**src/rtl/compound_req_accumulator.sv**
```systemverilog
// Request types, a small generic response FIFO, and the compound request
// accumulator that consumes write/read requests and queues read responses.
package scam_model_types;
  typedef enum logic {MODE_READ = 1'b0, MODE_WRITE = 1'b1} mode_e;

  typedef struct packed {
    mode_e              mode;
    logic signed [31:0] x;
    logic               y;
  } CompoundType;

  typedef struct packed {
    logic signed [31:0] x;
    logic [31:0]        y;
  } record_t;
endpackage

// Generic circular FIFO with a registered valid flag and zeroed output when empty.
// Latency: a push is visible at the head one cycle later; there is no same-cycle bypass.
// Backpressure: o_full refuses pushes unless a pop happens in the same cycle.
module crq_fifo #(
  parameter int W     = 8,
  parameter int DEPTH = 4
) (
  input  logic         clk,
  input  logic         rst,
  input  logic         i_push,
  input  logic [W-1:0] i_push_dat,
  input  logic         i_pop_rdy,
  output logic         o_vld,
  output logic [W-1:0] o_dat,
  output logic         o_full,
  output logic         o_pop
);
  localparam int AW = (DEPTH > 1) ? $clog2(DEPTH) : 1;

  logic [W-1:0]  r_mem [DEPTH];
  logic [AW-1:0] r_rd_ptr;
  logic [AW-1:0] r_wr_ptr;
  logic [AW:0]   r_count;
  logic          r_vld;
  logic          w_push;
  logic          w_pop;
  logic [AW:0]   w_count_nxt;

  assign w_pop  = r_vld & i_pop_rdy;
  assign o_full = (r_count == (AW+1)'(DEPTH));
  // A pop frees the slot the push lands in, so full+pop still accepts a push.
  assign w_push = i_push & (~o_full | w_pop);
  assign o_pop  = w_pop;
  assign o_vld  = r_vld;
  assign o_dat  = r_vld ? r_mem[r_rd_ptr] : '0;

  always_comb begin
    w_count_nxt = r_count;
    case ({w_push, w_pop})
      2'b10:   w_count_nxt = r_count + 1'b1;
      2'b01:   w_count_nxt = r_count - 1'b1;
      default: w_count_nxt = r_count;
    endcase
  end

  always_ff @(posedge clk) begin
    if (rst) begin
      r_rd_ptr <= '0;
      r_wr_ptr <= '0;
      r_count  <= '0;
      r_vld    <= 1'b0;
    end else begin
      if (w_push) r_wr_ptr <= r_wr_ptr + 1'b1;
      if (w_pop)  r_rd_ptr <= r_rd_ptr + 1'b1;
      r_count <= w_count_nxt;
      r_vld   <= (w_count_nxt != '0);
    end
  end

  always_ff @(posedge clk) begin
    if (w_push) r_mem[r_wr_ptr] <= i_push_dat;
  end
endmodule

// Accumulator: writes load/add into acc, reads queue {x, acc} responses.
// Latency: acc and responses update one cycle after acceptance.
// Backpressure: reads stall while the FIFO is full with no pop; writes never stall.
module compound_req_accumulator
  import scam_model_types::*;
#(
  parameter int DEPTH = 4
) (
  input  logic               clk,
  input  logic               rst,
  input  CompoundType        req_in_sig,
  input  logic               req_in_sync,
  output logic               req_in_notify,
  output record_t            rsp_out_sig,
  output logic               rsp_out_notify,
  input  logic               rsp_out_sync,
  output logic signed [31:0] acc_out
);
  logic signed [31:0]     r_acc;
  logic                   w_is_write;
  logic                   w_full;
  logic                   w_pop;
  logic                   w_accept;
  logic                   w_push;
  record_t                w_push_dat;
  logic [$bits(record_t)-1:0] w_rsp_dat;

  assign w_is_write    = (req_in_sig.mode == MODE_WRITE);
  assign req_in_notify = ~rst & (w_is_write | ~w_full | w_pop);
  assign w_accept      = req_in_sync & req_in_notify;
  assign w_push        = w_accept & ~w_is_write;

  // Response carries the accumulator value from before this edge.
  assign w_push_dat.x = req_in_sig.x;
  assign w_push_dat.y = r_acc;

  always_ff @(posedge clk) begin
    if (rst) begin
      r_acc <= '0;
    end else if (w_accept && w_is_write) begin
      r_acc <= req_in_sig.y ? (r_acc + req_in_sig.x) : req_in_sig.x;
    end
  end

  crq_fifo #(
    .W     ($bits(record_t)),
    .DEPTH (DEPTH)
  ) u_rsp_fifo (
    .clk        (clk),
    .rst        (rst),
    .i_push     (w_push),
    .i_push_dat (w_push_dat),
    .i_pop_rdy  (rsp_out_sync),
    .o_vld      (rsp_out_notify),
    .o_dat      (w_rsp_dat),
    .o_full     (w_full),
    .o_pop      (w_pop)
  );

  assign rsp_out_sig = w_rsp_dat;
  assign acc_out     = r_acc;
endmodule

```
**config.mk**
```make
export PLATFORM = asap7
export DESIGN_NAME = compound_req_accumulator
export DESIGN_NICKNAME = d
export VERILOG_FILES = /design/src/rtl/compound_req_accumulator.sv
export SDC_FILE = /design/constraint.sdc
export NUM_CORES = 1
export LEC_CHECK = 0
export BUFFER_PORTS_ARGS = -buffer_cell BUFx4_ASAP7_75t_R
export CAP_MARGIN = 0
export CORE_MARGIN = 0.75
export CORE_UTILIZATION = 25
export CORNER = TC
export DETAILED_ROUTE_END_ITERATION = 10
export PLACE_DENSITY_LB_ADDON = 0.05
export SYNTH_ARGS = -nofsm -noshare
export SYNTH_HDL_FRONTEND = slang
export SYNTH_HIERARCHICAL = 1
export SYNTH_MINIMUM_KEEP_SIZE = 0
export SYNTH_SLANG_ARGS = --single-unit
```
**constraint.sdc**
```tcl
# times in ps, capacitances in fF
create_clock -name clk -period 760 [get_ports clk]
set_input_delay 38 -clock clk [delete_from_list [all_inputs] [get_ports clk]]
set_output_delay 38 -clock clk [all_outputs]
set_load 0.5 [all_outputs]
```
# --- Word level (Yosys, flattened, before mapping) ---
# Memories as Yosys holds them, arrays and structs flattened. A register that Yosys moved wholly into a read port is not among the register bits.
# Index checks and enable logic that the tools add are counted.
totals:
  mem_count: 1
  reg_bits: 40
  ramBits: 256
  rom_bits: 0
  inputBits: 38
  latchBits: 0
op_classes:
  eq_ne: 3
  mux: 7
  order_cmp: 0
  n_addsub: 5
  bitwise: 11
  shift: 0
  div: 0
  multipliers: 0
  n_reduce_logical: 2
memory_table:
  columns: ["memory", "words", "width", "rd", "rd_ports_with_merged_regs", "write_ports", "line", "rtl"]
  rows:
  - ["u_rsp_fifo.r_mem", 4, 64, 1, 1, 1, "37", "logic [W-1:0] r_mem [DEPTH];"]
op_table:
  columns: ["op", "count"]
  rows:
  - ["$mux W64", 1]
  - ["$add A32 B32 Y32", 1]
  - ["$mux W32", 1]
  - ["$pmux W3 S2", 1]
  - ["$and A1 B1 Y1", 5]
  - ["$add A2 B1 Y2 const B", 2]
  - ["$mux W2", 2]
  - ["$add A3 B1 Y3 const B", 1]
  - ["$eq A3 B3 Y1 const B", 1]
  - ["$not A1 Y1", 3]
  - ["$or A1 B1 Y1", 3]
  - ["$reduce_bool A3 Y1", 1]
  - ["$sub A3 B1 Y3 const B", 1]
  - ["$eq A2 B1 Y1 const B", 1]
  - ["$eq A2 B2 Y1 const B", 1]
  - ["$mux W1", 2]
  - ["$logic_and A1 B1 Y1", 1]

# --- Depth between registers and ports, before layout ---
# Gate-level depths: netlist (run 1).
depth:
  word_depth: 11
  depth_mapped: 14
  mapped_depth_nobuf: 14

# --- Modules after synthesis ---
# The synthesis (run 1) kept the hierarchy.
by_module_without_submodules:
  columns: ["mod", "seq_area_each_um2", "cells_each", "n_inst", "area_per_inst_um2"]
  rows:
  - ["crq_fifo", 77.566, 1381, 1, 176.724]
  - ["compound_req_accumulator", 9.331, 665, 1, 69.722]

# --- Worst setup path before layout (run 1) ---
# OpenSTA, ideal clock, no wires.
synth_timing:
  path_kind: "register -> register"
  startpoint: "register r_acc[0], in the netlist acc_out[0]"
  endpoint: "register r_acc[26], in the netlist acc_out[26]"
  t_arrival_ps: 424.0
  setup_ps: 21.6
  setup_slack_ps: 314.4
  path_stages_with_launch: 14
  period_less_slack_ps: 445.6
  cell_sequence: "DFFHQNx1 > INVx1 > AND2x2 > FAx1 > INVx1 > MAJx3 > AO211x2 > AND3x1 > OR4x1 > AO32x1 > AO21x1 > AND4x1 > OR4x1 > NOR3x1"
synth_via:
  elab_chain_cells: 2
synth_lines:
  columns: ["element", "line", "rtl"]
  rows:
  - ["start: declaration", "100", "logic signed [31:0] r_acc;"]
  - ["start signal: assignment", "122", "r_acc <= req_in_sig.y ? (r_acc + req_in_sig.x) : req_in_sig.x;"]
  - ["$add A32 B32 Y32", "122", null]
  - ["$mux W32", "122", null]
# No other way between the ends.
# A chain may end at the register's enable or synchronous reset.

==> summary.md, run 1 <==
| Metric | Value |
|---|---|
| Internal portion of total power | `0.00112 W` |
| Distinct cell type count after synthesis | `50` |
| Clock sink count | `298` |
| Final antenna diode count | `0` |
| Time the final worst path needs with I/O delays and setup | `566 ps` |
| Clock network power share | `25.6%` |
| Util after Layout | `27.6%` |
| Net switching fraction of the power | `28.6%` |
| Full die area | `0.00108 mm^2` |
| Post-layout nets | `2183` |
| Startpoint-to-endpoint class of the critical path | `flop to primary output` |
| Number of buffers on the longest clock path | `3` |
| YS warnings | `33` |
| Max-slew headroom at the worst pin | `-1.92%` |
| Maximum number of pins on one net before global-route repair | `89` |
| Average footprint of a synthesized cell | `0.120 um^2` |
| Fraction of layout instances using a drive strength above 1 | `36.6%` |
| Total negative setup slack | `0 ps` |
| Max stage delay on crit path | `119 ps` |
| Setup-violating endpoint count in the final report | `0` |
| Starting density of the core | `25.1%` |
| Share of Yosys cell area claimed by the top area cell type | `35.3%` |
| Origin of the critical flop-to-flop path | `u_rsp_fifo/o_vld` |
| Leakage Power | `262 nW` |
| Tcrit/Tclk final | `74.5%` |
| Most used cells in the layout excluding fill and tap cells | `DFFHQNx1 (296), AO21x1 (254), NOR2x1 (213)` |
| Clock buffers created by TritonCTS | `20` |
| Die height | `32.9 um` |
| Post-Syn Nets | `2086` |
| Yosys top cell by area | `DFFHQNx1` |
| Gate family responsible for the most delay along the worst path | `flip-flops` |
| Via count | `17500` |
| Cell with the largest stage delay on the worst path | `DFFHQNx3` |
| Outcome | `complete, but fails checks` |
| Final global-route overflow total | `0` |
| Detail-routed net length per standard cell | `2.74 um` |
| Count of TritonRoute iterations in the first routing pass | `4` |
| Number of H-tree levels | `1` |
| Die outline width | `32.9 um` |
| Kind of end point of the critical path | `primary output` |
| Core region area | `983 um^2` |
| Arrival time worst endpoint | `528 ps` |
| Number of storage elements in the synthesis netlist | `298` |
| Clock Pin Slew Worst Setup and Hold Paths | `20 ps` |
| Proportion of synthesized chip area in sequential cells | `35.3%` |
| Cell-by-cell listing of the critical path | `BUFx10, OA211x2, OA21x2, BUFx4` |
| Final weighted congestion in routability-driven placement | `0.524` |
| Top area cells in the synthesized netlist | `DFFHQNx1 (35%), AO21x1 (9.0%), NOR2x1 (7.6%), OA211x2 (7.3%), NAND2x1 (6.1%)` |
| Clock network latency to the later pin of the worst-skew pair | `93 ps` |
| Detail Route M4 WL | `295 um` |
| Worst endpoint required time | `722 ps` |
| Violated checks | `slew limit` |
| Detail Placement HPWL | `4330 um` |
| Synthesis-to-layout area growth | `10.0%` |
| Worst Reg2Reg Path Length in Cells | `8` |
| Post-synth design cell area | `246 um^2` |
| Count of fill cells added during filler insertion | `4582` |
| Number of failing hold endpoints at the final stage | `0` |
| Maximum Capacitance Violations | `0` |
| Fraction of power consumed by combinational cells | `29.4%` |
| Ys flop type | `DFFHQNx1` |
| Drt total wl | `6710 um` |
| Critical Path Start Type | `flop` |
| Routed via count divided by cell count | `7.17` |
| Instance count of the mapped netlist | `2046` |
| Power per cell area | `5780 mW/mm^2` |
| Clock tree root buffer cell | `BUFx8` |
| Stages on worst setup path | `4` |
| Post-detailed-route count of antenna-violating nets | `0` |
| Critical Path Fanout Max | `88` |
| Via count of the first global-routing pass | `16100` |
| Timing endpoint of the critical path | `rsp_out_sig[40]` |
| Fmax achieved | `1770 MHz` |
| RSZ-0062 raised after global routing | `false` |
| Pin slew with the least headroom to its limit | `326 ps` |
| Worst reg2reg setup slack | `275 ps` |
| TritonCTS clock tree | `done` |
| Critical path buffer and inverter count | `2` |
| Highest signal layer in the routed design | `M5` |
| Number of port buffers | `135` |
| Number of core rows | `116` |
| First-pass GRT wire length | `9750 um` |
| Pins Over Slew Limit | `12` |
| Number of DRC markers after the initial detailed-route iteration | `409` |
| Post-route M2 wirelength | `3300 um` |
| Type of the most critical hold path | `input pin to flop` |
| Global routing usage summed across all routing layers | `7.27%` |
| Total DRC errors in the routed layout | `0` |
| Sequential power share | `45.0%` |
| Worst flop-to-flop path endpoint | `u_rsp_fifo/r_mem[0][30]` |
| M3 WL post-DR | `3020 um` |
| Number of top-level design ports | `136` |
| NetSw | `0.000448 W` |
| Post-CTS Repair Setup Buffers | `0` |
| Most common library cell in the layout ignoring fill and taps | `DFFHQNx1` |
| Clock tree skew after final layout | `8.53 ps` |
| Worst voltage drop across the vdd grid | `1.63 mV` |
| Proportion of register bits with asynchronous set or reset after synthesis | `0%` |
[routing by layer]
layer | up-vias | global-route usage [%]
M1 | 7035 | -
M2 | 9849 | 19.2
M3 | 556 | 13.9
M4 | 100 | 1.25
M5 | 0 | 0.927
M6 | 0 | 0
M7 | - | 0
[power by group through the flow]
stage	combinational, W	clock [W]	sequential (W)
finish	0.000460	0.000401	0.000705
global route	0.000490	0.000429	0.000710
CTS	0.000466	0.000413	0.000706
detailed placement	0.000458	0	0.000721
global placement	0.000458	0	0.000722
floorplan	0.000371	0	0.000713
[timing repair]
item | CTS | global route
gates resized for setup | 0 | 0
hold buffers | 64 | 0
hold endpoints to repair | 126 | 0
setup endpoints to repair | 0 | 0
[state kept, by name (all words and copies together) (netlist names), named ones only]
register	flops
u_rsp_fifo/r_wr_ptr	2
acc_out	32
u_rsp_fifo/o_vld	1
u_rsp_fifo/r_count	3
u_rsp_fifo/r_mem	256
u_rsp_fifo/r_rd_ptr	2
[cell usage after synthesis, types with 7 or more instances]
master	number
OR3x1	34
INVx2	11
AND2x2	121
AND3x1	66
OR2x2	11
OAI21x1	22
BUFx4f	10
BUFx2	96
AND4x1	18
BUFx3	25
OA211x2	154
AOI21x1	22
XNOR2x2	22
BUFx12f	7
MAJx2	26
NAND2x1	173
AO21x2	61
OR4x1	13
NOR2x1	213
INVx1	211
AO21x1	254
DFFHQNx1	298
AO22x1	9
OA21x2	96
AND2x4	11
BUFx6f	7
AO221x1	7
[worst min-delay path, cell delays in order]
cell	delay (ps)
BUFx2	15
BUFx4	32
AO21x1	26
[worst min-delay path by stage]
stage	start	to	slack, ps	cells past startpoint
detailed placement	u_rsp_fifo/r_rd_ptr[0]	flop	65	2
global placement	u_rsp_fifo/r_mem[3][63]	u_rsp_fifo/r_mem[3][63]	65	2
finish	req_in_sig[25]	u_rsp_fifo/r_mem[0][56]	4	3
global route	req_in_sig[25]	u_rsp_fifo/r_mem[0][56]	0.6	3
floorplan	rst	u_rsp_fifo/o_vld	33	1
CTS	req_in_sig[16]	u_rsp_fifo/r_mem[1][47]	0.2	3
[metrics by stage]
stage | cells | power [W] | setup WS [ps] | hold slack, ps | instance area, um^2
after floorplan | 2046 | 0.00108 | 314 | 32.7 | 246
after global placement | 2348 | 0.00118 | 280 | 65.3 | 258
after detailed placement | 2348 | 0.00118 | 276 | 64.7 | 258
after CTS | 2447 | 0.00159 | 181 | 0.222 | 271
after global routing | 2447 | 0.00163 | 160 | 0.561 | 271
final | 2447 | 0.00157 | 194 | 4.03 | 271
[layout make-up]
| class | instances | area (um^2) | share of cell area (%) |
|---|---|---|---|
| Multi-Input combinational cell | 1377 | 136 | 50.2 |
| Sequential cell | 298 | 86.9 | 32.1 |
| Timing Repair Buffer | 220 | 21.0 | 7.76 |
| Inverter | 226 | 10.2 | 3.76 |
| Tap cell | 291 | 8.49 | 3.13 |
| Clock buffer | 31 | 7.96 | 2.94 |
| Clock inverter | 4 | 0.350 | 0.129 |
[cells by family (layout without fill, tap and decap cells)]
kind of cell	after synthesis	after routing	share of synthesized area, %
simple gates	676	676	24.8
compound gates	646	646	27.2
buf+inv	371	481	9.49
flops	298	298	35.3
fa+ha+maj	30	30	1.67
xor+xnor	25	25	1.63
Power figures use the tool's default switching activity.
==> run 2, diff against run 1 <==
==> constraint.sdc (replaced) <==
# times in ps, capacitances in fF
create_clock -name clk -period 482 [get_ports clk]
set_input_delay 24.1 -clock clk [delete_from_list [all_inputs] [get_ports clk]]
set_output_delay 24.1 -clock clk [all_outputs]
set_load 0.5 [all_outputs]
==> run 2 against run 1 <==
  * The run now ends clean
  * Register-to-register slack worse by 240 ps
  * Hold slack better by 1.8 ps
  * Worst setup slack lost 160 ps
  * Final area rose by 1.5%
  * Utilization increased by 0.42 points
  * Wire length down 0.21%
==> summary.md, run 2 (same netlist as run 1, synthesis figures left out) <==
| Metric | Value |
|---|---|
| Number of buffers on the longest clock path | `3 (unchanged)` |
| Setup slack after placement | `29.4 ps (-247 ps)` |
| Number of port buffers | `135 (unchanged)` |
| Number of H-tree levels | `1 (unchanged)` |
| Clock sink count | `298 (unchanged)` |
| Number of failing hold endpoints at the final stage | `0 (unchanged)` |
| Maximum Capacitance Violations | `0 (unchanged)` |
| Worst hold-check slack | `5.87 ps (+1.84 ps)` |
| Count of fill cells added during filler insertion | `4577 (-0.11%)` |
| Total negative setup slack | `0 ps (unchanged)` |
| Cell-by-cell listing of the critical path | `INVx1, AND2x2, FAx1, INVx1, MAJx3, AO211x2, AND3x1, OR4x1, AO32x1, AO21x1, AND4x1, OR4x1, NOR3x1` |
| Cell with the largest stage delay on the worst path | `DFFHQNx1` |
| Leakage Power | `268 nW (+2.6%)` |
| Total DRC errors in the routed layout | `0 (unchanged)` |
| Power per cell area | `8930 mW/mm^2 (+55%)` |
| Global routing usage summed across all routing layers | `7.25% (-0.020 points)` |
| Util after Layout | `28.0% (+0.42 points)` |
| Clock network latency to the later pin of the worst-skew pair | `97 ps (+4 ps)` |
| Final worst-path setup slack | `35.3 ps (-158 ps)` |
| Detail-routed net length per standard cell | `2.69 um (-2.1%)` |
| Routed via count divided by cell count | `7.06 (-1.5%)` |
| Number of buffers inserted for hold repair after clock tree synthesis | `92 (+44%)` |
| Post-layout nets | `2231 (+2.2%)` |
| Drt total wl | `6700 um (-0.21%)` |
| Die outline width | `32.9 um (unchanged)` |
| Register with the highest flop count | `u_rsp_fifo/r_mem` |
| Worst endpoint required time | `563 ps (-159 ps)` |
| Max stage delay on crit path | `54 ps (-65 ps)` |
| Maximum number of pins on one net before global-route repair | `67 (-25%)` |
| Worst reg2reg setup slack | `35 ps (-240 ps)` |
| Die height | `32.9 um (unchanged)` |
| Gate family responsible for the most delay along the worst path | `simple AND/OR/NAND/NOR gates` |
| Synthesis-to-layout area growth | `11.7%` |
| Final antenna diode count | `0 (unchanged)` |
| Number of DRC markers after the initial detailed-route iteration | `288 (-30%)` |
| Critical Path Start Type | `flop` |
| Setup-violating endpoint count in the final report | `0 (unchanged)` |
| Tcrit/Tclk final | `92.7%` |
| Arrival time worst endpoint | `528 ps (about the same)` |
| Fmax achieved | `2240 MHz` |
| Final global-route overflow total | `0 (unchanged)` |
| Number of core rows | `116 (unchanged)` |
| Time the final worst path needs with I/O delays and setup | `447 ps` |
| Clock tree root buffer cell | `BUFx8` |
| Fraction of layout instances using a drive strength above 1 | `38.0% (+1.4 points)` |
| First-pass GRT wire length | `9720 um (-0.32%)` |
| Pins Over Slew Limit | `0 (-12)` |
| Post-CTS Repair Setup Buffers | `0 (unchanged)` |
| Max-slew headroom at the worst pin | `30.7% (+33 points)` |
| CTS-repair resized insts | `0 (unchanged)` |
| Startpoint-to-endpoint class of the critical path | `flop to flop` |
| Type of the most critical hold path | `input pin to flop` |
| Pin slew with the least headroom to its limit | `222 ps (-104 ps)` |
| Clock Pin Slew Worst Setup and Hold Paths | `17 ps (-3 ps)` |
| Full die area | `0.00108 mm^2 (unchanged)` |
| Count of TritonRoute iterations in the first routing pass | `4 (unchanged)` |
| TritonCTS clock tree | `done` |
| Most common library cell in the layout ignoring fill and taps | `DFFHQNx1` |
| Core region area | `983 um^2 (unchanged)` |
| Worst voltage drop across the vdd grid | `2.47 mV (+52%)` |
| Detail Placement HPWL | `4290 um (-0.94%)` |
| Via count of the first global-routing pass | `16100 (+0.17%)` |
| Final weighted congestion in routability-driven placement | `0.530 (+1.2%)` |
| Clock tree skew after final layout | `12.4 ps (+3.85 ps)` |
| Flip-flop count of the largest register, all copies and words added | `256 (unchanged)` |
| Post-detailed-route count of antenna-violating nets | `0 (unchanged)` |
| Clock buffers created by TritonCTS | `20 (unchanged)` |
| Number of top-level design ports | `136 (unchanged)` |
| Most used cells in the layout excluding fill and tap cells | `DFFHQNx1 (296), AO21x1 (254), NOR2x1 (213)` |
| Critical path buffer and inverter count | `2 (unchanged)` |
| Critical Path Fanout Max | `4 (-95%)` |
| Kind of end point of the critical path | `flop` |
| Starting density of the core | `25.1% (unchanged)` |
| RSZ-0062 raised after global routing | `false` |
| Outcome | `finished, final reports clean` |
| Via count | `17600 (+0.39%)` |
-- run 2: metal layers --
metal,global-route usage (%),vias to the layer above,wire length [um]
M1,-,7132,-
M2,19.0,9838,3280
M3,13.9,537,2990
M4,1.24,102,297
M5,0.993,0,131
M6,0,0,0
M7,0,-,0
-- run 2: cell type report --
| type | instances | area, um^2 | share of cell area (%) |
|---|---|---|---|
| Tap cell | 291 | 8.49 | 3.08 |
| Sequential cell | 298 | 86.9 | 31.6 |
| Clock buffer | 33 | 7.64 | 2.78 |
| Multi-Input combinational cell | 1377 | 136 | 49.5 |
| Inverter | 226 | 10.2 | 3.70 |
| Clock inverter | 2 | 0.452 | 0.164 |
| Timing Repair Buffer | 268 | 25.4 | 9.23 |
-- run 2: path summary, 6_finish.rpt --
path,startpoint,endpoint,depth (start not counted)
min,req_in_sig[30],u_rsp_fifo/r_mem[1][61],4
min reg2reg,u_rsp_fifo/r_rd_ptr[0],flop,2
max reg2reg,acc_out[0],acc_out[26],13
max,acc_out[0],acc_out[26],13
-- run 2: report_power, final --
part	internal [W]	leakage, nW	switching (W)
logic	0.000434	190	0.000300
clock network	0.000328	11.9	0.000286
registers	0.000991	66.6	0.000119
total	0.00175	268	0.000704
-- run 2: worst min-delay path, stage by stage --
cell and delay (ps):
BUFx2 16, BUFx4 29, BUFx2 24, AO21x1 21
-- run 2: stage by stage --
stage               cell area [um^2]  power [W]  instances
finish                           275    0.00246       2495
global route                     275    0.00255       2495
CTS                              275    0.00249       2495
detailed placement               260    0.00186       2368
global placement                 260    0.00186       2368
floorplan                        246    0.00171       2046
==> run 3, diff against run 2 <==
--- a/config.mk
+++ b/config.mk
@@ -11,6 +11,7 @@
 export CORE_UTILIZATION = 25
 export CORNER = TC
 export DETAILED_ROUTE_END_ITERATION = 10
+export GPL_TIMING_DRIVEN = 0
 export PLACE_DENSITY_LB_ADDON = 0.05
 export SYNTH_ARGS = -nofsm -noshare
 export SYNTH_HDL_FRONTEND = slang
==> run 3 against run 2 <==
  * Sequential share of layout area fell by 0.87 points
  * Final area rose by 2.8%
  * Combinational power rose by 4.6%
  * Flip-flop and latch count did not move
  * Count of clock-buffer cells in the layout fell by 4
  * Wire length rose by 19%
  * Non-clock buffer count rose by 103
  * Clock skew fell by 2.8 ps
==> summary.md, run 3 (same netlist as run 1, synthesis figures left out) <==
| Metric | Value |
|---|---|
| Clock network power share | `24.1% (-0.9 points)` |
| Cell Count, Final, Fillers Out | `2594 (+4.0%)` |
| Starting density of the core | `25.1% (unchanged)` |
| Number of core rows | `116 (unchanged)` |
| Fraction of power consumed by combinational cells | `31.1% (+1.2 points)` |
| Number of top-level design ports | `136 (unchanged)` |
| Flip-flop count of the largest register, all copies and words added | `256 (unchanged)` |
| Pins Over Slew Limit | `0 (unchanged)` |
| Cell with the largest stage delay on the worst path | `DFFHQNx1` |
| Post-route M2 wirelength | `3680 um (+12%)` |
| Via count | `19000 (+7.7%)` |
| Number of placed instances, taps included | `2472 (+4.4%)` |
| Arrival time worst endpoint | `530 ps (+2 ps)` |
| Clock tree root buffer cell | `BUFx8` |
| Critical Path Start Type | `flop` |
| Gate family responsible for the most delay along the worst path | `simple AND/OR/NAND/NOR gates` |
| Origin of the critical flop-to-flop path | `acc_out[0]` |
| Worst voltage drop across the vdd grid | `2.47 mV (+0.14%)` |
| Cell-by-cell listing of the critical path | `INVx2, AND2x2, FAx1, INVx1, MAJx3, AO211x2, AND3x1, OR4x1, AO32x2, AO21x1, AND4x1, OR4x1, NOR3x1` |
| Number of failing hold endpoints at the final stage | `0 (unchanged)` |
| Synthesis-to-layout area growth | `14.8%` |
| Internal portion of total power | `0.00175 W (about the same)` |
| Core region area | `983 um^2 (unchanged)` |
| Drt total wl | `7980 um (+19%)` |
| Library cell appearing most often on the critical path | `OR4x1` |
| Time the final worst path needs with I/O delays and setup | `457 ps (+9.78 ps)` |
| Total DRC errors in the routed layout | `0 (unchanged)` |
| Net switching fraction of the power | `29.1% (+0.48 points)` |
| Kind of end point of the critical path | `flop` |
| Outcome | `finished, final reports clean` |
| Global routing usage summed across all routing layers | `8.64% (+1.4 points)` |
| Final weighted congestion in routability-driven placement | `0.554 (+4.5%)` |
| Critical Path Fanout Max | `4 (unchanged)` |
| Post-layout nets | `2334 (+4.6%)` |
| Clock tree skew after final layout | `9.62 ps (-2.76 ps)` |
| Setup-violating endpoint count in the final report | `0 (unchanged)` |
| M3 WL post-DR | `3760 um (+26%)` |
| Type of the most critical hold path | `input pin to flop` |
| Die outline width | `32.9 um (unchanged)` |
| TritonCTS clock tree | `done` |
| Count of TritonRoute iterations in the first routing pass | `4 (unchanged)` |
| Most common library cell in the layout ignoring fill and taps | `DFFHQNx1` |
| Final Total Pwr | `0.00247 W (+0.58%)` |
| Startpoint-to-endpoint class of the critical path | `flop to flop` |
| NetSw | `0.000720 W (+2.3%)` |
| RSZ-0062 raised after global routing | `false` |
| First-pass GRT wire length | `11200 um (+15%)` |
| Max-slew headroom at the worst pin | `51.3% (+21 points)` |
| Final antenna diode count | `0 (unchanged)` |
| Power per cell area | `8740 mW/mm^2 (-2.1%)` |
| Number of H-tree levels | `1 (unchanged)` |
| Number of port buffers | `135 (unchanged)` |
| Max stage delay on crit path | `59 ps (+4 ps)` |
| Via count of the first global-routing pass | `17200 (+6.8%)` |
| Post-detailed-route count of antenna-violating nets | `0 (unchanged)` |
| Clock sink count | `298 (unchanged)` |
| Maximum Capacitance Violations | `0 (unchanged)` |
| Tcrit/Tclk final | `94.7% (+2.0 points)` |
| Clock network latency to the later pin of the worst-skew pair | `94 ps (-3 ps)` |
| Maximum number of pins on one net before global-route repair | `20 (-70%)` |
| Final global-route overflow total | `0 (unchanged)` |
| Number of DRC markers after the initial detailed-route iteration | `395 (+37%)` |
| Full die area | `0.00108 mm^2 (unchanged)` |
| Detail Placement HPWL | `5730 um (+34%)` |
| Routed via count divided by cell count | `7.31 (+3.6%)` |
| Sequential power share | `44.8% (-0.4 points)` |
| Critical path buffer and inverter count | `2 (unchanged)` |
| Leakage Power | `282 nW (+5.0%)` |
| Die height | `32.9 um (unchanged)` |
| Worst Setup SP | `acc_out[0]` |
| Clock Pin Slew Worst Setup and Hold Paths | `18 ps (about the same)` |
| Fmax achieved | `2190 MHz (-2.1%)` |
| Number of buffers on the longest clock path | `3 (unchanged)` |
| Worst endpoint required time | `556 ps (-7 ps)` |
| Origin of the worst min-delay path | `req_in_sig[8]` |
| Detail Route M4 WL | `368 um (+24%)` |
| Most used cells in the layout excluding fill and tap cells | `DFFHQNx1 (298), AO21x1 (254), NOR2x1 (213)` |
| Fraction of layout instances using a drive strength above 1 | `40.6% (+2.7 points)` |
| Detail-routed net length per standard cell | `3.08 um (+15%)` |
| Pin slew with the least headroom to its limit | `156 ps (-65.9 ps)` |
| Clock buffers created by TritonCTS | `20 (unchanged)` |
| Register with the highest flop count | `u_rsp_fifo/r_mem` |
==> run 3: changes by cell type in the layout (fill, tap and decap cells not counted), sizes merged <==
cell     previous run  this run
CKINVDC             1         0
INV               227       228
BUF               301       400
==> run 3: cell type report <==
class,count,area [um^2]
clock inverters,2,0.175
well taps,291,8.49
repair buffers,226,20.5
inverters,226,10.2
multi-input cells,1377,136
plain buffers,145,13.2
flip-flops and latches,298,86.9
clock buffers,29,7.32
fillers,4617,700
==> run 3: routing by layer <==
layer  global-route usage (%)  share of wire, %  vias up
M2                       21.8                46    10800
M5                       1.40               2.1        2
M6                          0                 0        2
M7                          0                 0        -
M3                       17.4                47      751
M4                       1.23               4.6      115
M1                          -                 -     7334
==> run 3: power groups by stage <==
stage                     clock, W  sequential, W  combinational [W]
after floorplan                  0        0.00112           0.000585
after global placement           0        0.00113           0.000751
after detailed placement         0        0.00113           0.000753
after CTS                 0.000612        0.00111           0.000774
after global routing      0.000634        0.00112           0.000812
final                     0.000596        0.00111           0.000768
==> run 3: stage by stage <==
stage	util [%]	hold slack [ps]	setup slack, ps	setup TNS [ps]	area, um^2
2_1_floorplan	-	18.8	36.4	0	246
3_3_place_gp	27.3	48.8	-12.2	-34.1	269
3_5_place_dp	27.3	49.2	-12.6	-33.0	269
4_1_cts	28.8	0.00595	2.91	0	283
5_1_grt	28.8	0.0635	15.8	0	283
6_report	28.8	5.19	25.5	0	283
==> run 3: final timing paths <==
kind	to	slack, ps	depth (start not counted)
worst max-delay path	acc_out[26]	25	13
worst min-delay path	u_rsp_fifo/r_mem[1][39]	5	4
worst max register to register	acc_out[26]	25	13
worst min register to register	u_rsp_fifo/r_mem[3][0]	65	2
==> run 3: worst register-to-register path, stage by stage (launching register included) <==
cell,delay (ps)
DFFHQNx1,59
INVx2,12
AND2x2,25
FAx1,28
INVx1,22
MAJx3,41
AO211x2,31
AND3x1,26
OR4x1,38
AO32x2,46
AO21x1,34
AND4x1,23
OR4x1,40
NOR3x1,15
==> run 3: timing repair <==
action	in CTS	in global routing
setup buffers	1	3
resized for setup	2	1
cloned	0	0
pin swaps	0	1
hold endpoints to repair	147	1
hold buffers	86	1
setup endpoints to repair	4	5
